==> src/rtl/mips32_pkg.sv <==
// Shared definitions for the mips32 memory arbiter slice.
//   - req_id_e    : requester identity, doubles as the bit index into grant vectors
//   - arb_state_e : arbiter FSM state (normal arbitration / host-exclusive lock)
//   - WORD_W      : memory word width
//   - id_to_onehot: maps a requester id to its one-hot grant vector
package mips32_pkg;

  localparam int WORD_W = 32;

  typedef enum logic [1:0] {
    REQ_H = 2'd0,
    REQ_D = 2'd1,
    REQ_F = 2'd2
  } req_id_e;

  typedef enum logic {
    ST_RUN    = 1'b0,
    ST_LOCKED = 1'b1
  } arb_state_e;

  function automatic logic [2:0] id_to_onehot(input req_id_e id);
    logic [2:0] vec;
    case (id)
      REQ_H:   vec = 3'b001;
      REQ_D:   vec = 3'b010;
      REQ_F:   vec = 3'b100;
      default: vec = 3'b000;
    endcase
    return vec;
  endfunction

endpackage

==> src/rtl/mips32_mem_arbiter_if.sv <==
// Requester-side bus of the mips32 memory arbiter.
//   h_*  : host/loader port (read/write, plus exclusive lock request)
//   d_*  : MEM-stage data port (read/write)
//   f_*  : IF-stage fetch port (read only)
//   halted   : core halted, fetch requests are ignored
//   *_gnt    : combinational grant in the cycle the command issues
//   *_rvalid : read data valid one cycle after a read grant
//   rdata    : shared read data, qualified by *_rvalid
//   h_locked : host-exclusive lock is active
// Modports: master = requester side, slave = arbiter side.
interface mips32_mem_arbiter_if #(
  parameter int AW = 10
);
  import mips32_pkg::*;

  logic              h_req;
  logic              d_req;
  logic              f_req;
  logic              h_we;
  logic              d_we;
  logic [AW-1:0]     h_addr;
  logic [AW-1:0]     d_addr;
  logic [AW-1:0]     f_addr;
  logic [WORD_W-1:0] h_wdata;
  logic [WORD_W-1:0] d_wdata;
  logic              h_lock;
  logic              halted;
  logic              h_gnt;
  logic              d_gnt;
  logic              f_gnt;
  logic              h_rvalid;
  logic              d_rvalid;
  logic              f_rvalid;
  logic [WORD_W-1:0] rdata;
  logic              h_locked;

  modport master (
    output h_req, d_req, f_req, h_we, d_we, h_addr, d_addr, f_addr,
           h_wdata, d_wdata, h_lock, halted,
    input  h_gnt, d_gnt, f_gnt, h_rvalid, d_rvalid, f_rvalid, rdata, h_locked
  );

  modport slave (
    input  h_req, d_req, f_req, h_we, d_we, h_addr, d_addr, f_addr,
           h_wdata, d_wdata, h_lock, halted,
    output h_gnt, d_gnt, f_gnt, h_rvalid, d_rvalid, f_rvalid, rdata, h_locked
  );

endinterface

==> src/rtl/mips32_prio_sel.sv <==
// Combinational winner selection for the memory arbiter.
//   h_req, d_req : raw requests of host and data ports
//   f_req        : fetch request already qualified by !halted
//   boost        : fetch has been starved long enough to beat the data port
//   locked       : host-exclusive mode, only the host may win
//   en           : low while reset is asserted, suppresses every grant
//   gnt          : one-hot grant vector indexed by req_id_e (all zero when idle)
module mips32_prio_sel
  import mips32_pkg::*;
(
  input  logic       h_req,
  input  logic       d_req,
  input  logic       f_req,
  input  logic       boost,
  input  logic       locked,
  input  logic       en,
  output logic [2:0] gnt
);

  req_id_e win_s;
  logic    vld_s;

  // Fixed priority H > D > F, with a starved fetch promoted above D.
  always_comb begin
    win_s = REQ_H;
    vld_s = 1'b0;
    if (!en) begin
      vld_s = 1'b0;
    end else if (locked) begin
      // D and F stay pending until the lock drops.
      win_s = REQ_H;
      vld_s = h_req;
    end else if (h_req) begin
      win_s = REQ_H;
      vld_s = 1'b1;
    end else if (f_req && boost) begin
      win_s = REQ_F;
      vld_s = 1'b1;
    end else if (d_req) begin
      win_s = REQ_D;
      vld_s = 1'b1;
    end else if (f_req) begin
      win_s = REQ_F;
      vld_s = 1'b1;
    end else begin
      vld_s = 1'b0;
    end
  end

  // Expand the winner into the one-hot grant vector.
  always_comb begin
    if (vld_s) begin
      gnt = id_to_onehot(win_s);
    end else begin
      gnt = 3'b000;
    end
  end

endmodule

==> src/rtl/mips32_mem_arbiter.sv <==
// Shares the single-port unified memory of the mips32 core between the
// host/loader (H), MEM-stage data (D) and IF-stage fetch (F) ports.
// One access per cycle, 1-cycle read latency, host-exclusive lock for
// program loading and an anti-starvation boost for fetch.
// Ports:
//   clk, rst     : system clock, asynchronous active-high reset
//   bus          : requester bus (mips32_mem_arbiter_if.slave)
//   mem_en/we    : memory command strobes, mem_addr/mem_wdata command fields
//   mem_rdata    : memory read data, valid the cycle after a read command
//   f_stall_cnt  : saturating count of cycles an eligible fetch was denied
module mips32_mem_arbiter
  import mips32_pkg::*;
#(
  parameter int AW         = 10,
  parameter int MAX_STARVE = 4,   // must be >= 1
  parameter int CNT_W      = 16
) (
  input  logic              clk,
  input  logic              rst,
  mips32_mem_arbiter_if.slave bus,
  output logic              mem_en,
  output logic              mem_we,
  output logic [AW-1:0]     mem_addr,
  output logic [WORD_W-1:0] mem_wdata,
  input  logic [WORD_W-1:0] mem_rdata,
  output logic [CNT_W-1:0]  f_stall_cnt
);

  localparam int SW = (MAX_STARVE < 2) ? 1 : $clog2(MAX_STARVE + 1);
  localparam logic [SW-1:0]    STARVE_MAX = SW'(MAX_STARVE);
  localparam logic [CNT_W-1:0] STALL_MAX  = {CNT_W{1'b1}};

  arb_state_e        state_r;
  arb_state_e        state_nxt_s;
  logic [SW-1:0]     starve_r;
  logic [SW-1:0]     starve_nxt_s;
  logic [CNT_W-1:0]  stall_r;
  logic [CNT_W-1:0]  stall_nxt_s;
  logic [2:0]        rvalid_r;
  logic [2:0]        gnt_s;
  logic              f_act_s;
  logic              boost_s;
  logic              locked_s;
  logic              mem_we_s;
  logic [AW-1:0]     mem_addr_s;
  logic [WORD_W-1:0] mem_wdata_s;

  assign f_act_s  = bus.f_req & ~bus.halted;
  assign boost_s  = (starve_r == STARVE_MAX);
  assign locked_s = (state_r == ST_LOCKED);

  mips32_prio_sel u_prio_sel (
    .h_req  (bus.h_req),
    .d_req  (bus.d_req),
    .f_req  (f_act_s),
    .boost  (boost_s),
    .locked (locked_s),
    .en     (~rst),
    .gnt    (gnt_s)
  );

  // Lock state register.
  always_ff @(posedge clk or posedge rst) begin
    if (rst) begin
      state_r <= ST_RUN;
    end else begin
      state_r <= state_nxt_s;
    end
  end

  // Lock FSM: follows h_lock with one cycle of delay in both directions.
  always_comb begin
    state_nxt_s = state_r;
    case (state_r)
      ST_RUN: begin
        if (bus.h_lock) begin
          state_nxt_s = ST_LOCKED;
        end else begin
          state_nxt_s = ST_RUN;
        end
      end
      ST_LOCKED: begin
        if (!bus.h_lock) begin
          state_nxt_s = ST_RUN;
        end else begin
          state_nxt_s = ST_LOCKED;
        end
      end
      default: state_nxt_s = ST_RUN;
    endcase
  end

  // Starve counter: only losses to D count; losses to H or the lock hold it.
  always_comb begin
    starve_nxt_s = starve_r;
    if (!f_act_s || gnt_s[REQ_F]) begin
      starve_nxt_s = {SW{1'b0}};
    end else if (gnt_s[REQ_D] && (starve_r != STARVE_MAX)) begin
      starve_nxt_s = starve_r + SW'(1);
    end else begin
      starve_nxt_s = starve_r;
    end
  end

  // Stall statistics: eligible fetch denied this cycle, saturating.
  always_comb begin
    stall_nxt_s = stall_r;
    if (f_act_s && !gnt_s[REQ_F] && (stall_r != STALL_MAX)) begin
      stall_nxt_s = stall_r + CNT_W'(1);
    end else begin
      stall_nxt_s = stall_r;
    end
  end

  // Counter registers.
  always_ff @(posedge clk or posedge rst) begin
    if (rst) begin
      starve_r <= {SW{1'b0}};
      stall_r  <= {CNT_W{1'b0}};
    end else begin
      starve_r <= starve_nxt_s;
      stall_r  <= stall_nxt_s;
    end
  end

  // Command mux: the winner drives the memory; fetch is always a read.
  always_comb begin
    mem_we_s    = 1'b0;
    mem_addr_s  = {AW{1'b0}};
    mem_wdata_s = {WORD_W{1'b0}};
    case (gnt_s)
      3'b001: begin
        mem_we_s    = bus.h_we;
        mem_addr_s  = bus.h_addr;
        mem_wdata_s = bus.h_wdata;
      end
      3'b010: begin
        mem_we_s    = bus.d_we;
        mem_addr_s  = bus.d_addr;
        mem_wdata_s = bus.d_wdata;
      end
      3'b100: begin
        mem_we_s    = 1'b0;
        mem_addr_s  = bus.f_addr;
        mem_wdata_s = {WORD_W{1'b0}};
      end
      default: begin
        mem_we_s    = 1'b0;
        mem_addr_s  = {AW{1'b0}};
        mem_wdata_s = {WORD_W{1'b0}};
      end
    endcase
  end

  // Read-valid pipe: the granted port sees its data exactly one cycle later,
  // independent of any lock change in between.
  always_ff @(posedge clk or posedge rst) begin
    if (rst) begin
      rvalid_r <= 3'b000;
    end else begin
      rvalid_r <= gnt_s & {3{~mem_we_s}};
    end
  end

  assign mem_en    = |gnt_s;
  assign mem_we    = mem_we_s;
  assign mem_addr  = mem_addr_s;
  assign mem_wdata = mem_wdata_s;

  assign bus.h_gnt    = gnt_s[REQ_H];
  assign bus.d_gnt    = gnt_s[REQ_D];
  assign bus.f_gnt    = gnt_s[REQ_F];
  assign bus.h_rvalid = rvalid_r[REQ_H];
  assign bus.d_rvalid = rvalid_r[REQ_D];
  assign bus.f_rvalid = rvalid_r[REQ_F];
  assign bus.rdata    = mem_rdata;
  assign bus.h_locked = locked_s;

  assign f_stall_cnt = stall_r;

endmodule

==> src/flat_wrapper.sv <==
// flat-port wrapper written by rule: the top's interface ports become plain ports
module mips32_mem_arbiter_flat import mips32_pkg::*;
#(
  parameter int AW         = 10,
  parameter int MAX_STARVE = 4,                  
  parameter int CNT_W      = 16
)
  (clk, rst, mem_en, mem_we, mem_addr, mem_wdata, mem_rdata, f_stall_cnt, bus_h_req, bus_d_req, bus_f_req, bus_h_we, bus_d_we, bus_h_addr, bus_d_addr, bus_f_addr, bus_h_wdata, bus_d_wdata, bus_h_lock, bus_halted, bus_h_gnt, bus_d_gnt, bus_f_gnt, bus_h_rvalid, bus_d_rvalid, bus_f_rvalid, bus_rdata, bus_h_locked);
  mips32_mem_arbiter_if #(.AW(AW)) bus_i ();
  input  logic clk;
  input  logic rst;
  output logic mem_en;
  output logic mem_we;
  output logic [AW-1:0] mem_addr;
  output logic [WORD_W-1:0] mem_wdata;
  input  logic [WORD_W-1:0] mem_rdata;
  output logic [CNT_W-1:0] f_stall_cnt;
  input wire logic [$bits(bus_i.h_req)-1:0] bus_h_req;
  input wire logic [$bits(bus_i.d_req)-1:0] bus_d_req;
  input wire logic [$bits(bus_i.f_req)-1:0] bus_f_req;
  input wire logic [$bits(bus_i.h_we)-1:0] bus_h_we;
  input wire logic [$bits(bus_i.d_we)-1:0] bus_d_we;
  input wire logic [$bits(bus_i.h_addr)-1:0] bus_h_addr;
  input wire logic [$bits(bus_i.d_addr)-1:0] bus_d_addr;
  input wire logic [$bits(bus_i.f_addr)-1:0] bus_f_addr;
  input wire logic [$bits(bus_i.h_wdata)-1:0] bus_h_wdata;
  input wire logic [$bits(bus_i.d_wdata)-1:0] bus_d_wdata;
  input wire logic [$bits(bus_i.h_lock)-1:0] bus_h_lock;
  input wire logic [$bits(bus_i.halted)-1:0] bus_halted;
  output wire logic [$bits(bus_i.h_gnt)-1:0] bus_h_gnt;
  output wire logic [$bits(bus_i.d_gnt)-1:0] bus_d_gnt;
  output wire logic [$bits(bus_i.f_gnt)-1:0] bus_f_gnt;
  output wire logic [$bits(bus_i.h_rvalid)-1:0] bus_h_rvalid;
  output wire logic [$bits(bus_i.d_rvalid)-1:0] bus_d_rvalid;
  output wire logic [$bits(bus_i.f_rvalid)-1:0] bus_f_rvalid;
  output wire logic [$bits(bus_i.rdata)-1:0] bus_rdata;
  output wire logic [$bits(bus_i.h_locked)-1:0] bus_h_locked;
  assign bus_i.h_req = bus_h_req;
  assign bus_i.d_req = bus_d_req;
  assign bus_i.f_req = bus_f_req;
  assign bus_i.h_we = bus_h_we;
  assign bus_i.d_we = bus_d_we;
  assign bus_i.h_addr = bus_h_addr;
  assign bus_i.d_addr = bus_d_addr;
  assign bus_i.f_addr = bus_f_addr;
  assign bus_i.h_wdata = bus_h_wdata;
  assign bus_i.d_wdata = bus_d_wdata;
  assign bus_i.h_lock = bus_h_lock;
  assign bus_i.halted = bus_halted;
  assign bus_h_gnt = bus_i.h_gnt;
  assign bus_d_gnt = bus_i.d_gnt;
  assign bus_f_gnt = bus_i.f_gnt;
  assign bus_h_rvalid = bus_i.h_rvalid;
  assign bus_d_rvalid = bus_i.d_rvalid;
  assign bus_f_rvalid = bus_i.f_rvalid;
  assign bus_rdata = bus_i.rdata;
  assign bus_h_locked = bus_i.h_locked;
  mips32_mem_arbiter #(.AW(AW), .MAX_STARVE(MAX_STARVE), .CNT_W(CNT_W)) u_core (.clk(clk), .rst(rst), .bus(bus_i), .mem_en(mem_en), .mem_we(mem_we), .mem_addr(mem_addr), .mem_wdata(mem_wdata), .mem_rdata(mem_rdata), .f_stall_cnt(f_stall_cnt));
endmodule
==> config.mk <==
export PLATFORM = asap7
export DESIGN_NAME = mips32_mem_arbiter_flat
export DESIGN_NICKNAME = d
export VERILOG_FILES = /design/src/rtl/mips32_pkg.sv /design/src/rtl/mips32_mem_arbiter_if.sv /design/src/rtl/mips32_prio_sel.sv /design/src/rtl/mips32_mem_arbiter.sv /design/src/flat_wrapper.sv
export SDC_FILE = /design/constraint.sdc
export NUM_CORES = 1
export LEC_CHECK = 0
export BUFFER_PORTS_ARGS = -buffer_cell BUFx3_ASAP7_75t_R
export CORE_MARGIN = 1.2
export CORE_UTILIZATION = 39
export CORNER = WC
export DETAILED_ROUTE_END_ITERATION = 12
export PLACE_DENSITY = 0.93
export SLEW_MARGIN = 15
export SYNTH_ARGS = -nofsm -noshare
export SYNTH_HDL_FRONTEND = slang
export SYNTH_SLANG_ARGS = --single-unit
==> constraint.sdc <==
# times in ps, capacitances in fF
create_clock -name clk -period 1090 [get_ports clk]
set_input_delay 54.5 -clock clk [delete_from_list [all_inputs] [get_ports clk]]
set_output_delay 54.5 -clock clk [all_outputs]
set_load 1 [all_outputs]
; ---- Word-level counts from Yosys, hierarchy flattened
; Cells that the tools add are included.
[totals]
latch_bits = 0
input_bits = 135
memories = 0
romBits = 0
wordCells = 48
mem_bits_rw = 0
reg_bits = 23
output_inout_bits = 99
[classes]
n_reduce_logical = 10
n_mul = 0
bitwise_logic = 4
n_addsub = 2
shifts = 0
mux = 20
div_mod_pow = 0
order_cmp = 0
n_eq_ne = 8
[op_table]
columns = cell, count
row1 = case mux 32 bit (2 select lines), 1
row2 = case mux 10 bit (3 select lines), 1
row3 = "adder 16 x 1 -> 16 bit, second input constant", 1
row4 = "inequality test 16 bit, second input constant", 1
row5 = two-way mux 2 bit, 6
row6 = two-way mux 3 bit, 3
row7 = case mux 3 bit (3 select lines), 1
row8 = two-way mux 1 bit, 7
row9 = "equality test 3 bit, second input constant", 2
row10 = logical AND 1 bit, 4
row11 = "adder 3 x 1 -> 3 bit, second input constant", 1
row12 = bitwise AND 3 bit, 1
row13 = "equality test 3 x 1 -> 1 bit, second input constant", 1
row14 = "equality test 3 x 2 -> 1 bit, second input constant", 1
row15 = "inequality test 3 bit, second input constant", 1
row16 = OR reduction 3 bit, 1
row17 = "equality test 2 x 1 -> 1 bit, second input constant", 1
row18 = "equality test 2 bit, second input constant", 1
row19 = logical NOT 1 bit, 2
row20 = logical NOT 2 bit, 1
row21 = inverter 1 bit, 2
row22 = case mux 1 bit (2 select lines), 1
row23 = nonzero test 2 bit, 1
row24 = bitwise AND 1 bit, 1
row25 = logical OR 1 bit, 1

; ---- Depth between registers and ports, before layout
; Gate-level depths: netlist (run 1).
[logic_depth]
depth_word = 15
mapped_depth = 7
mapped_depth_nobuf = 5

; ---- Modules after synthesis
; From an unflattened synthesis (run 1), not the netlist that was laid out.
[unflattened]
cells_unflattened = 223
area_unflattened_um2 = 28.314
[by_module_without_submodules]
columns = module, seq_area_each_um2, area_each_um2, n_inst, cells_per_inst
row1 = mips32_mem_arbiter, 8.719, 27.571, 1, 214
row2 = mips32_prio_sel, 0.000, 0.744, 1, 9

; ---- Least setup slack after synthesis (run 1)
; Ideal clock, no wire load.
[synth_path]
path_kind = reg2reg
start = reg u_core.stall_r[0], in the netlist u_core.f_stall_cnt[0]
end = reg u_core.stall_r[1], in the netlist u_core.f_stall_cnt[1]
required_time_ps = 1052.4
path_slack_ps = 663.2
arrival_time_ps = 389.2
period_less_slack_ps = 426.8
setup_time_ps = 37.6
stages_incl_launch_ff = 8
path_buffers = 2
path_cell_list = DFFASRHQNx1 > OR3x1 > OR3x1 > BUFx6f > NOR3x2 > BUFx6f > OR3x1 > XNOR2x1
[synth_between]
elab_chain_len = 2
elab_cells_between_ends = 3
classes_between = add/sub: 1 / eq/ne: 1 / reduce/logical: 1
[synth_rtl]
columns = item, line
row1 = from (decl), mips32_mem_arbiter.sv:37  ; logic [CNT_W-1:0] stall_r;
row2 = from (signal assigned), mips32_mem_arbiter.sv:119  ; stall_r <= {CNT_W{1'b0}};
row3 = from (signal assigned), mips32_mem_arbiter.sv:122  ; stall_r <= stall_nxt_s;
row4 = branches (longest 2 deep; another with adder 16 x 1 -> 16 bit), --
; Parallel ways; which one is timed is not known.
; A chain may end at the register's enable or synchronous reset.

; ---- Worst setup path after layout (run 1)
[layout_path]
start = reg u_core.state_r, in the netlist u_core.bus.h_locked
end = out mem_wdata[7]
[layout_between]
elab_chain_len = 7
elab_cells_between_ends = 12
classes_between = eq/ne: 4 / mux: 7 / reduce/logical: 1
[layout_rtl]
columns = item, line
row1 = from (decl), mips32_mem_arbiter.sv:33  ; arb_state_e state_r;
row2 = from (signal assigned), mips32_mem_arbiter.sv:67  ; state_r <= state_nxt_s;
row3 = two-way mux 2 bit, mips32_prio_sel.sv:29  ; end else if (locked) begin
row4 = two-way mux 2 bit, mips32_prio_sel.sv:27  ; if (!en) begin
row5 = "equality test 2 bit, or another cell as far along", mips32_pkg.sv:23  ; case (id)
row6 = case mux 3 bit (3 select lines), mips32_pkg.sv:23
row7 = two-way mux 3 bit (*), mips32_prio_sel.sv:52  ; if (vld_s) begin
row8 = equality test 3 x 2 -> 1 bit or equality test 3 x 1 -> 1 bit (tied branches), mips32_mem_arbiter.sv:131  ; case (gnt_s)
row9 = case mux 32 bit (2 select lines) (*), mips32_mem_arbiter.sv:131
row10 = to (decl), flat_wrapper.sv:15  ; output logic [WORD_W-1:0] mem_wdata;
; Mark *: on every way between the ends. The rest lies on a longest branch, timed or not.

==> results of run 1 <==
[timing repair]
action,4_1_cts,5_1_grt
hold buffers,3,1
setup buffers,0,0
hold endpoints to repair,2,1
[metrics by stage]
stage / hold slack, ps / std cells / power, mW
2_1_floorplan: 35.64 / 266 / 0.03976
3_3_place_gp: 59.23 / 417 / 0.05194
3_5_place_dp: 59.32 / 417 / 0.05236
4_1_cts: 1.343 / 424 / 0.06354
5_1_grt: 0.8798 / 425 / 0.06580
6_report: 7.990 / 425 / 0.06300
[state kept, by name (all words and copies together) (netlist names)]
name / flops
u_core.f_stall_cnt: 16
u_core.rvalid_r: 3
u_core.starve_r: 3
u_core.bus.h_locked: 1
[cell usage after synthesis]
cell type    count
TIEHIx1          1
OR4x1           10
AND4x1           1
XNOR2x2          8
OR5x1            3
BUFx6f           2
XNOR2x1          7
AOI211x1         1
AO32x1          33
OA21x2           4
NOR2x1           2
OAI21x1          2
AOI22x1          1
AOI21x1          1
DFFASRHQNx1     23
OA211x2          1
NOR3x2           1
BUFx2           80
AND3x1           4
AO222x2         10
NAND2x1          1
OR2x2            3
OR3x1           12
INVx1           27
INVx2            1
AND2x2           5
[logic make-up (layout without fill, tap and decap cells)]
group	Yosys count	in the layout	share of synthesized area
other	1	23	0.001480
AOI/OAI and AO/OA	53	53	0.2299
xor gates and xnor gates	15	15	0.08485
DFF	23	23	0.2950
buffers and inverters	110	207	0.2491
and+or+nand+nor	42	42	0.1396
[layout make-up]
cell class                      count  area share
Clock buffer                        4     0.01010
Inverter                           28     0.02995
Multi-Input combinational cell    110      0.3208
Sequential cell                    23      0.2083
Tap cell                           62     0.04319
Tie cell                           23     0.02403
Timing Repair Buffer              175      0.3636
[placed cells by master (no fill, tap or decap), types with 2 or more instances in the layout]
cell         instances
OR5x1                3
OR4x1               10
DFFASRHQNx1         23
NOR2x1               2
OR3x1               12
AO32x1              33
OA21x2               4
INVx2                2
BUFx3              169
INVx1               26
OAI21x1              2
TIEHIx1             23
OR2x2                3
AO222x2             10
AND3x1               4
BUFx2                9
XNOR2x2              8
XNOR2x1              7
AND2x2               5
[how the worst max path moves through the flow]
stage	to	slack [ps]	cells past startpoint
final	mem_wdata[7]	501	6
after global routing	mem_wdata[7]	477	6
after CTS	mem_wdata[7]	505	6
after detailed placement	mem_addr[2]	553	7
after global placement	mem_addr[3]	566	7
after floorplan	u_core.f_stall_cnt[1]	663	7
[power by group]
part	total (mW)	internal, mW	leakage, nW	switching [mW]
clock	0.0111	0.00524	7.07	0.00588
sequential	0.0218	0.0192	50.6	0.00254
combinational	0.0301	0.0180	477	0.0116
total	0.0630	0.0425	534	0.0200
[layer usage]
layer / wire length [µm] / vias to the layer above / GRT usage / part of all wire
M6: 7 / 0 / 0.007269 / 0.0072
M1: - / 1024 / - / -
M4: 133 / 147 / 0.04771 / 0.14
M5: 116 / 20 / 0.05347 / 0.12
M7: 0 / - / 0 / 0
M2: 300 / 1424 / 0.1746 / 0.31
M3: 410 / 247 / 0.1610 / 0.42
[worst reg2reg max path, stage by stage (launching register included)]
cell,delay (ps)
DFFASRHQNx1,124
OR3x1,53
OR3x1,74
NOR3x2,76
OR5x1,86
XNOR2x2,47
==> metrics, run 1 <==
status finished clean; crit end category output pin; R2R Path Start u_core.f_stall_cnt[0]; floorplan die width 11.11 µm; average footprint of a synthesized cell 0.1211 µm²; maximum fanout along the worst path 44; LEAKAGE 534.4 nW; vias in the first global route 2,617; Max Clock Freq 1.697 GHz; biggest area contributors in the synthesized netlist DFFASRHQNx1 30%, BUFx2 20%, AO32x1 13%, AO222x2 5.9%, XNOR2x2 4.3%; First-pass DRT Iterations 4; setup slack of the most critical reg-to-reg path 611 ps; clock-pin slew on the worst setup and hold paths 57 ps; Die Outline Area 123.3 µm²; dominant cell type by area after synthesis DFFASRHQNx1; # H-tree levels 1; cells after synthesis 244; worst min path class in2reg; drt wl/cell 2.275 µm; number of DRC violations after detailed-routing iteration 0 96; buffers plus inverters on the worst setup path 3; post-synthesis sequential element count 23; critical path class reg2out; proportion of layout cells with a drive suffix above 1 0.5868; antenna viol nets, final 0; worst setup timing slack at the placement stage 553.1 ps; r2r worst-path depth 5; Finish-stage setup viols 0; worst path required time 1036 ps; TritonCTS clock tree built; buffer type at the clock tree root BUFx2; first-pass GRT wire length 1415 µm; delay of the slowest cell on the worst path 111 ps; Worst slew margin 0.3395; GRT Resource Usage Total 0.08907; crit path launch u_core.bus.h_locked; clock latency at the later pin of the worst-skew pair 74 ps; io pins 234; Slowest-stage cell, CP DFFASRHQNx1; largest net degree at the start of global routing 45; worst-case clock skew 10.05 ps; TritonCTS buffer count 3; Final Slew Violations 0; final critical-path share of the clock period 0.5407; Largest delay share family, worst path buffers and inverters; worst path setup slack after routing 500.6 ps; final antenna diode count 0; Cell variety after synth 26; vias per std cell 6.734; core utilization of the finished layout 0.5788; post-CTS sizing 0; cells traversed along the worst timing path INVx2, OR3x1, AOI211x1, BUFx2, AO32x1, BUFx3; multi-input logic area 13.43 µm²; proportion of netlist area held by the largest area contributor 0.2950; synthesis-to-finish area growth 41.64%; Remaining DRCs 0; power per unit of standard cell area 1505 nW/µm²; Setup Total Neg Slack 0 ps; number of cell rows 31; starting utilization of the core area 0.4087; final instance area 41.86 µm²; startpoint of the tightest hold check path bus_d_we; register area 8.719 µm²; number of hold violations in the final report 0; maxcap violations 0; number of warning messages in the yosys log 1; destination of the worst hold path u_core.rvalid_r[1]; worst-case vdd ir drop 0.4565 mV; number of cells on the worst hold path 3; unrepaired setup endpoints after global routing false; worst r2r dst u_core.f_stall_cnt[9]; quantity of I/O buffers inserted on ports 169; weighted congestion at the end of routability-driven global placement 0.5321; part of the Yosys area used for sequential elements 0.2950; deepest clock path buffer count 2; sum of routed wire length over all layers 967 µm; Placeable Area 72.32 µm²; clock tree sinks 23; Placed Instance Area 41.14 µm²; shortest period the worst path allows 589.4 ps; pin slew with the least headroom to its limit 211.4 ps; WP data arrival 535 ps; category of the worst setup path launch point flip-flop; DPL Wire Length 806 µm; number of nets in the final layout 499; filler cell count in the final layout 392; die height 11.11 µm; leftover overflow at the end of global routing 0; synthesized cell area 29.55 µm²; vias post-DR 2,862
Note: power is estimated with default switching activity, not from simulation.
==> run 2, diff against run 1 <==
--- a/config.mk
+++ b/config.mk
@@ -7,10 +7,10 @@
 export LEC_CHECK = 0
 export BUFFER_PORTS_ARGS = -buffer_cell BUFx3_ASAP7_75t_R
 export CORE_MARGIN = 1.2
-export CORE_UTILIZATION = 39
+export CORE_UTILIZATION = 35
 export CORNER = WC
 export DETAILED_ROUTE_END_ITERATION = 12
-export PLACE_DENSITY = 0.93
+export PLACE_DENSITY = 0.89
 export SLEW_MARGIN = 15
 export SYNTH_ARGS = -nofsm -noshare
 export SYNTH_HDL_FRONTEND = slang
==> constraint.sdc (replaced) <==
# times in ps, capacitances in fF
create_clock -name clk -period 510 [get_ports clk]
set_input_delay 25.5 -clock clk [delete_from_list [all_inputs] [get_ports clk]]
set_output_delay 25.5 -clock clk [all_outputs]
set_load 1 [all_outputs]
==> run 2 against run 1 <==
  * Sequential cell count did not move
  * Die area grew 8.9%
  * Cell area increased by 2.4%
  * Routed wire length shrank 3.9%
==> metrics, run 2 (synthesis gave the netlist of run 1 again) <==
status finished clean; r2r worst-path depth 5 (unchanged); TritonCTS buffer count 3 (unchanged); quantity of I/O buffers inserted on ports 169 (unchanged); vias per std cell 6.637 (-1.4%); most common cell after layout, fill and taps aside BUFx3; maxcap violations 0 (unchanged); number of hold violations in the final report 0 (unchanged); crit end category output pin; sum of routed wire length over all layers 929 µm (-3.9%); power share of the clock group 0.149 (-0.028); deepest clock path buffer count 2 (unchanged); DPL Wire Length 755.4 µm (-6.3%); Worst slew margin 0.4185 (+0.07896); final instance count without filler cells 441 (+3.8%); number of cell rows 33 (+6.5%); starting utilization of the core area 0.3635 (-0.04521); switching power summed over all nets 0.04479 mW (+120%); detailed-routed wire length on M3 400 µm (-2.4%); switching share of power 0.3398 (+0.02240); buffer type at the clock tree root BUFx2; proportion of layout cells with a drive suffix above 1 0.6000 (+0.01322); unrepaired setup endpoints after global routing false; drt wl/cell 2.107 µm (-7.4%); placed insts 424 (+1.7%); worst-case clock skew 10.43 ps (+0.3870 ps); clock-pin slew on the worst setup and hold paths 70 ps (+13 ps); io pins 234 (unchanged); register area 8.719 µm² (unchanged); Setup Total Neg Slack 0 ps (unchanged); multi-input logic area 13.43 µm² (unchanged); weighted congestion at the end of routability-driven global placement 0.5175 (-2.7%); number of DRC violations after detailed-routing iteration 0 123 (+28%); flip-flop count of the largest register after layout 16 (unchanged); # H-tree levels 1 (unchanged); Die Outline Area 134.3 µm² (+8.9%); Routed M2 length 301 µm (+0.33%); Remaining DRCs 0 (unchanged); delay of the slowest cell on the worst path 115 ps (+3 ps); largest net degree at the start of global routing 60 (+33%); number of nets in the final layout 511 (+2.4%); buffers plus inverters on the worst setup path 3 (unchanged); die height 11.59 µm (+4.4%); cells traversed along the worst timing path INVx2, OR3x1, AOI211x1, BUFx6f, AO222x2, BUFx3; critical path class reg2out; worst-case vdd ir drop 1.154 mV (+150%); M4 wire length 114 µm (-14%); synthesis-to-finish area growth 45.09%; GRT Resource Usage Total 0.07917 (-0.009895); First-pass DRT Iterations 4 (unchanged); clock tree sinks 23 (unchanged); final critical-path share of the clock period 0.9468; leftover overflow at the end of global routing 0 (unchanged); worst min path class in2async; Max Clock Freq 2.071 GHz; maximum fanout along the worst path 45 (+2.3%); floorplan die width 11.59 µm (+4.4%); filler cell count in the final layout 431 (+9.9%); LEAKAGE 550.6 nW (+3.0%); Final Slew Violations 0 (unchanged); WP data arrival 457 ps (-78 ps); vias post-DR 2,927 (+2.3%); number of stages on the worst setup path 6 (unchanged); Largest delay share family, worst path flip-flops; first-pass GRT wire length 1397 µm (-1.3%); shortest period the worst path allows 482.8 ps; antenna viol nets, final 0 (unchanged); Finish-stage setup viols 0 (unchanged); Seq pwr share 0.350 (+0.004); pin slew with the least headroom to its limit 186.1 ps (-25.27 ps); portion of total power attributed to combinational logic 0.502 (+0.024); final antenna diode count 0 (unchanged); vias in the first global route 2,724 (+4.1%); Slowest-stage cell, CP DFFASRHQNx1; power per unit of standard cell area 3074 nW/µm² (+100%); clock latency at the later pin of the worst-skew pair 77 ps (+3 ps); TritonCTS clock tree built; internal power component 0.08647 mW (+100%); category of the worst setup path launch point flip-flop; worst path required time 485 ps (-551 ps); Placeable Area 81.31 µm² (+12%); most frequent cells in the layout 169 x BUFx3, 33 x AO32x1, 26 x INVx1, 23 x DFFASRHQNx1, 23 x TIEHIx1
## run 2: stage by stage
| step | power (mW) | worst slack [ps] | util | area (µm²) | hold slack, ps |
|---|---|---|---|---|---|
| floorplan | 0.08460 | 83.23 | - | 30.52 | 6.643 |
| global placement | 0.1113 | 73.22 | 0.5112 | 41.57 | 30.21 |
| detailed placement | 0.1125 | 59.81 | 0.5112 | 41.57 | 30.23 |
| CTS | 0.1330 | 1.147 | 0.5259 | 42.76 | 7.458 |
| global route | 0.1378 | 4.784 | 0.5273 | 42.88 | 4.085 |
| finish | 0.1318 | 27.15 | 0.5273 | 42.88 | 7.105 |
## run 2: worst register-to-register path, stage delays in order, from the launching register on
cell         delay [ps]
DFFASRHQNx1         109
OR3x1                50
OR3x1                74
NOR3x2               73
OR5x1                85
XNOR2x2              47
## run 2: final timing paths
path                                   startpoint                endpoint  slack [ps]
setup / recovery              u_core.bus.h_locked             mem_addr[7]          27
hold / removal                                rst      u_core.starve_r[0]           7
setup reg to reg            u_core.f_stall_cnt[1]  u_core.f_stall_cnt[11]          45
hold reg to reg            u_core.f_stall_cnt[15]  u_core.f_stall_cnt[15]          85
max in group asynchronous                     rst      u_core.rvalid_r[2]         455
min in group clk                       bus_h_lock     u_core.bus.h_locked          12
## run 2: area by class of cell
class	instances	area share
inverters	28	0.02924
flip-flops and latches	23	0.2033
well taps	66	0.04488
tie cells	23	0.02346
multi-input cells	110	0.3132
clock inverters	1	0.002040
repair buffers	187	0.3788
clock buffers	3	0.005100
## run 2: repair_timing
item | 4_1_cts | 5_1_grt
setup buffers | 1 | 1
endpoints found under the setup margin | 28 | 43
hold buffers | 11 | 0
endpoints found under the hold margin | 27 | 0
gates resized for setup | 1 | 3
## run 2: routing by layer
| metal | vias to the layer above | share of wire | global-route usage |
|---|---|---|---|
| M7 | - | 0 | 0 |
| M6 | 0 | 0.0065 | 0.005594 |
| M5 | 14 | 0.11 | 0.04029 |
| M4 | 140 | 0.12 | 0.03580 |
| M3 | 264 | 0.43 | 0.1501 |
| M2 | 1464 | 0.32 | 0.1605 |
| M1 | 1045 | - | - |
## run 2: power by group through the flow
stage               clock (mW)  combinational, mW  sequential, mW
floorplan                    0             0.0379          0.0467
global placement             0             0.0647          0.0466
detailed placement           0             0.0655          0.0471
CTS                     0.0201             0.0669          0.0460
global route            0.0213             0.0697          0.0467
finish                  0.0196             0.0661          0.0461
==> run 3, diff against run 2 <==
--- a/config.mk
+++ b/config.mk
@@ -7,11 +7,13 @@
 export LEC_CHECK = 0
 export BUFFER_PORTS_ARGS = -buffer_cell BUFx3_ASAP7_75t_R
 export CORE_MARGIN = 1.2
-export CORE_UTILIZATION = 35
+export CORE_UTILIZATION = 34
 export CORNER = WC
 export DETAILED_ROUTE_END_ITERATION = 12
-export PLACE_DENSITY = 0.89
+export PLACE_DENSITY = 0.88
 export SLEW_MARGIN = 15
 export SYNTH_ARGS = -nofsm -noshare
 export SYNTH_HDL_FRONTEND = slang
+export SYNTH_HIERARCHICAL = 1
+export SYNTH_MINIMUM_KEEP_SIZE = 0
 export SYNTH_SLANG_ARGS = --single-unit
==> constraint.sdc (replaced) <==
# times in ps, capacitances in fF
create_clock -name clk -period 510 [get_ports clk]
set_input_delay 0 -clock clk [delete_from_list [all_inputs] [get_ports clk]]
set_output_delay 0 -clock clk [all_outputs]
set_load 1 [all_outputs]
==> run 3 against run 2 <==
  * Non-clock buffer count grew 13
  * Sequential cell count is the same
  * Critical path type is now reg2reg
  * Maximum frequency shrank 2.8%
  * Combinational power grew 7.1%
  * Core utilization grew 4.1 points
  * Die area shrank 1.1%
  * Hold slack lost 7.1 ps
  * Synthesized cell count shrank 8.6%
  * Via count grew 1.8%
  * Largest cell class unchanged
  * Cell area grew 7.1%
==> metrics, run 3 <==
Slowest-stage cell, CP DFFASRHQNx1; biggest area contributors in the synthesized netlist DFFASRHQNx1 31%, AO22x1 25%, BUFx2 11%, INVx1 4.9%, XNOR2x2 4.0%; io pins 234 (unchanged); synthesized cell area 28.31 µm² (-4.2%); final instance count without filler cells 472 (+7.0%); shortest period the worst path allows 496.9 ps (+14.02 ps); share of synthesized registers carrying an async set or reset 1.000 (unchanged); share of the synthesized netlist area taken by xor and xnor gates 0.07003 (-0.01482); core utilization of the finished layout 0.5682 (+0.04084); switching power summed over all nets 0.04836 mW (+8.0%); proportion of layout cells with a drive suffix above 1 0.5665 (-0.03350); leftover overflow at the end of global routing 0 (unchanged); clock-pin slew on the worst setup and hold paths 59 ps (-11 ps); final hold slack 0.02047 ps (-7.084 ps); commonest cells in the netlist 53 x AO22x1, 41 x BUFx2, 32 x INVx1; Worst slew margin 0.5248 (+0.1064); Setup Total Neg Slack 0 ps (unchanged); synthesis-to-finish area growth 62.21%; worst r2r dst u_core/f_stall_cnt[9]; WP data arrival 543 ps (+86 ps); antenna viol nets, final 0 (unchanged); DPL Wire Length 834.4 µm (+10%); number of warning messages in the yosys log 34 (+33); part of the Yosys area used for sequential elements 0.3079 (+0.01291); status finished clean; deepest clock path buffer count 2 (unchanged); floorplan die width 11.53 µm (-0.55%); maxcap violations 0 (unchanged); power per unit of standard cell area 3215 nW/µm² (+4.6%); die height 11.53 µm (-0.55%); R2R Path Start u_core/bus.h_locked; dominant cell by count in the synthesized netlist AO22x1; vias in the first global route 2,734 (+0.37%); Cell variety after synth 26 (unchanged); portion of total power attributed to combinational logic 0.479 (-0.023); TritonCTS clock tree built; most common cell after layout, fill and taps aside BUFx3; quantity of I/O buffers inserted on ports 169 (unchanged); number of hold violations in the final report 0 (unchanged); leading register cell type out of synthesis DFFASRHQNx1; LEAKAGE 592.0 nW (+7.5%); area fraction in compound gates after synthesis 0.2935 (+0.06362); most prevalent standard cell on the critical path INVx1; starting utilization of the core area 0.3503 (-0.01318); setup slack of the most critical reg-to-reg path 13 ps (-32 ps); largest net degree at the start of global routing 25 (-58%); Largest delay share family, worst path simple AND/OR/NAND/NOR gates; worst min path class in2out; Max Clock Freq 2.013 GHz (-2.8%); category of the worst setup path launch point flip-flop; dominant combinational cell family by area after synthesis compound AO/OA/AOI/OAI gates; weighted congestion at the end of routability-driven global placement 0.5340 (+3.2%); switching share of power 0.3275 (-0.01233); Finish-stage setup viols 0 (unchanged); placed insts 444 (+4.7%); Remaining DRCs 0 (unchanged); critical path class reg2reg; simple-gate share of the synthesized area 0.1617 (+0.02207); worst-case vdd ir drop 1.255 mV (+8.7%); cells traversed along the worst timing path INVx1, INVx1, AND3x1, OA211x2, BUFx3, OR4x1, OR5x1, XNOR2x2; proportion of netlist area held by the largest area contributor 0.3079 (+0.01291); post-synthesis sequential element count 23 (unchanged); maximum fanout along the worst path 6 (-87%); Final Slew Violations 0 (unchanged); number of DRC violations after detailed-routing iteration 0 50 (-59%); crit end category flip-flop; # H-tree levels 1 (unchanged); Die Outline Area 132.8 µm² (-1.1%); number of cell rows 33 (unchanged); Adder-Cell Fraction of Synth Area 0 (unchanged); final antenna diode count 0 (unchanged); flip-flop count of the largest register after layout 16 (unchanged); r2r worst-path depth 8 (+3); final critical-path share of the clock period 0.9742 (+0.02749); capturing element of the worst setup path u_core/f_stall_cnt[9]; dominant cell type by area after synthesis DFFASRHQNx1; buffers plus inverters on the worst setup path 3 (unchanged); filler cell count in the final layout 415 (-3.7%); average footprint of a synthesized cell 0.1270 µm² (+4.8%); vias per std cell 6.314 (-4.9%); first-pass GRT wire length 1480 µm (+5.9%); GRT Resource Usage Total 0.08535 (+0.006178); crit path launch u_core/bus.h_locked; clock tree sinks 23 (unchanged); TritonCTS buffer count 3 (unchanged); buffer type at the clock tree root BUFx2; Placeable Area 80.83 µm² (-0.59%); cells after synthesis 223 (-8.6%); Seq pwr share 0.361 (+0.011); unrepaired setup endpoints after global routing true; vias post-DR 2,980 (+1.8%); pin slew with the least headroom to its limit 152.1 ps (-34.04 ps); number of stages on the worst setup path 8 (+2); most frequent cells in the layout 170 x BUFx3, 53 x AO22x1, 30 x INVx1, 28 x BUFx2; internal power component 0.09870 mW (+14%); drt wl/cell 2.097 µm (-0.43%); First-pass DRT Iterations 2 (-2); power share of the clock group 0.160 (+0.011); clock latency at the later pin of the worst-skew pair 71 ps (-6 ps); sum of routed wire length over all layers 990 µm (+6.6%); number of nets in the final layout 542 (+6.1%); delay of the slowest cell on the worst path 97 ps (-18 ps); worst path required time 556 ps (+72 ps); worst-case clock skew 6.653 ps (-3.780 ps)
-- run 3: cell count changes after synthesis, moves of 2 or more --
| cell | delta |
|---|---|
| NOR2x1 | +2 |
| AO22x1 | +53 |
| OR4x2 | +2 |
| BUFx2 | -39 |
| OR2x2 | -2 |
| AOI21x1 | +4 |
| AO222x2 | -10 |
| AO32x1 | -33 |
| XNOR2x1 | -3 |
| INVx1 | +5 |
-- run 3: cell families after synthesis --
family / after synthesis
xor gates and xnor gates: 12
AOI/OAI and AO/OA: 65
other: 1
DFF: 23
buffers and inverters: 75
and+or+nand+nor: 47
-- run 3: layer usage --
layer | vias up | global-route usage | wire, µm | share of wire
M1 | 1105 | - | - | -
M2 | 1470 | 0.1798 | 336 | 0.34
M3 | 271 | 0.1569 | 416 | 0.42
M4 | 114 | 0.04522 | 154 | 0.16
M5 | 20 | 0.03408 | 76 | 0.077
M6 | 0 | 0.007526 | 6 | 0.0061
M7 | - | 0 | 0 | 0
-- run 3: layout make-up --
type	instances	area [µm²]	area share
Tie cell	23	1.006	0.02190
Clock buffer	4	0.4228	0.009206
Timing Repair Buffer	200	17.42	0.3794
Tap cell	66	1.925	0.04190
Inverter	32	1.429	0.03111
Multi-Input combinational cell	124	15.00	0.3267
Sequential cell	23	8.719	0.1898
-- run 3: stage by stage --
stage	power [mW]	cell area (µm²)	worst slack, ps
global placement	0.1216	43.22	53.16
detailed placement	0.1225	43.22	43.42
CTS	0.1474	45.17	0.7702
global route	0.1536	45.93	-1.578
finish	0.1477	45.93	13.13
floorplan	0.09019	29.28	46.62
-- run 3: power by group through the flow --
| stage | clock, mW | sequential [mW] | combinational, mW |
|---|---|---|---|
| 2_1_floorplan | 0 | 0.0524 | 0.0378 |
| 3_3_place_gp | 0 | 0.0540 | 0.0676 |
| 3_5_place_dp | 0 | 0.0542 | 0.0682 |
| 4_1_cts | 0.0239 | 0.0531 | 0.0704 |
| 5_1_grt | 0.0252 | 0.0538 | 0.0746 |
| 6_report | 0.0236 | 0.0533 | 0.0708 |
-- run 3: what timing repair did --
item | 4_1_cts | 5_1_grt
pin swaps | 0 | 1
endpoints found under the setup margin | 43 | 43
hold buffers | 15 | 2
setup buffers | 3 | 3
resized for setup | 11 | 8
endpoints found under the hold margin | 29 | 2
gates cloned | 0 | 1
-- run 3: worst min path at each step --
stage | end | slack (ps) | start | cells after the start
after floorplan | u_core/bus.h_locked | -19 | bus_h_lock | 0
after global placement | bus_rdata[14] | 0.02 | mem_rdata[14] | 0
after detailed placement | bus_rdata[14] | 0.02 | mem_rdata[14] | 0
after CTS | bus_rdata[14] | 0.02 | mem_rdata[14] | 0
after global routing | bus_rdata[4] | 0.02 | mem_rdata[4] | 0
final | bus_rdata[7] | 0.02 | mem_rdata[7] | 0
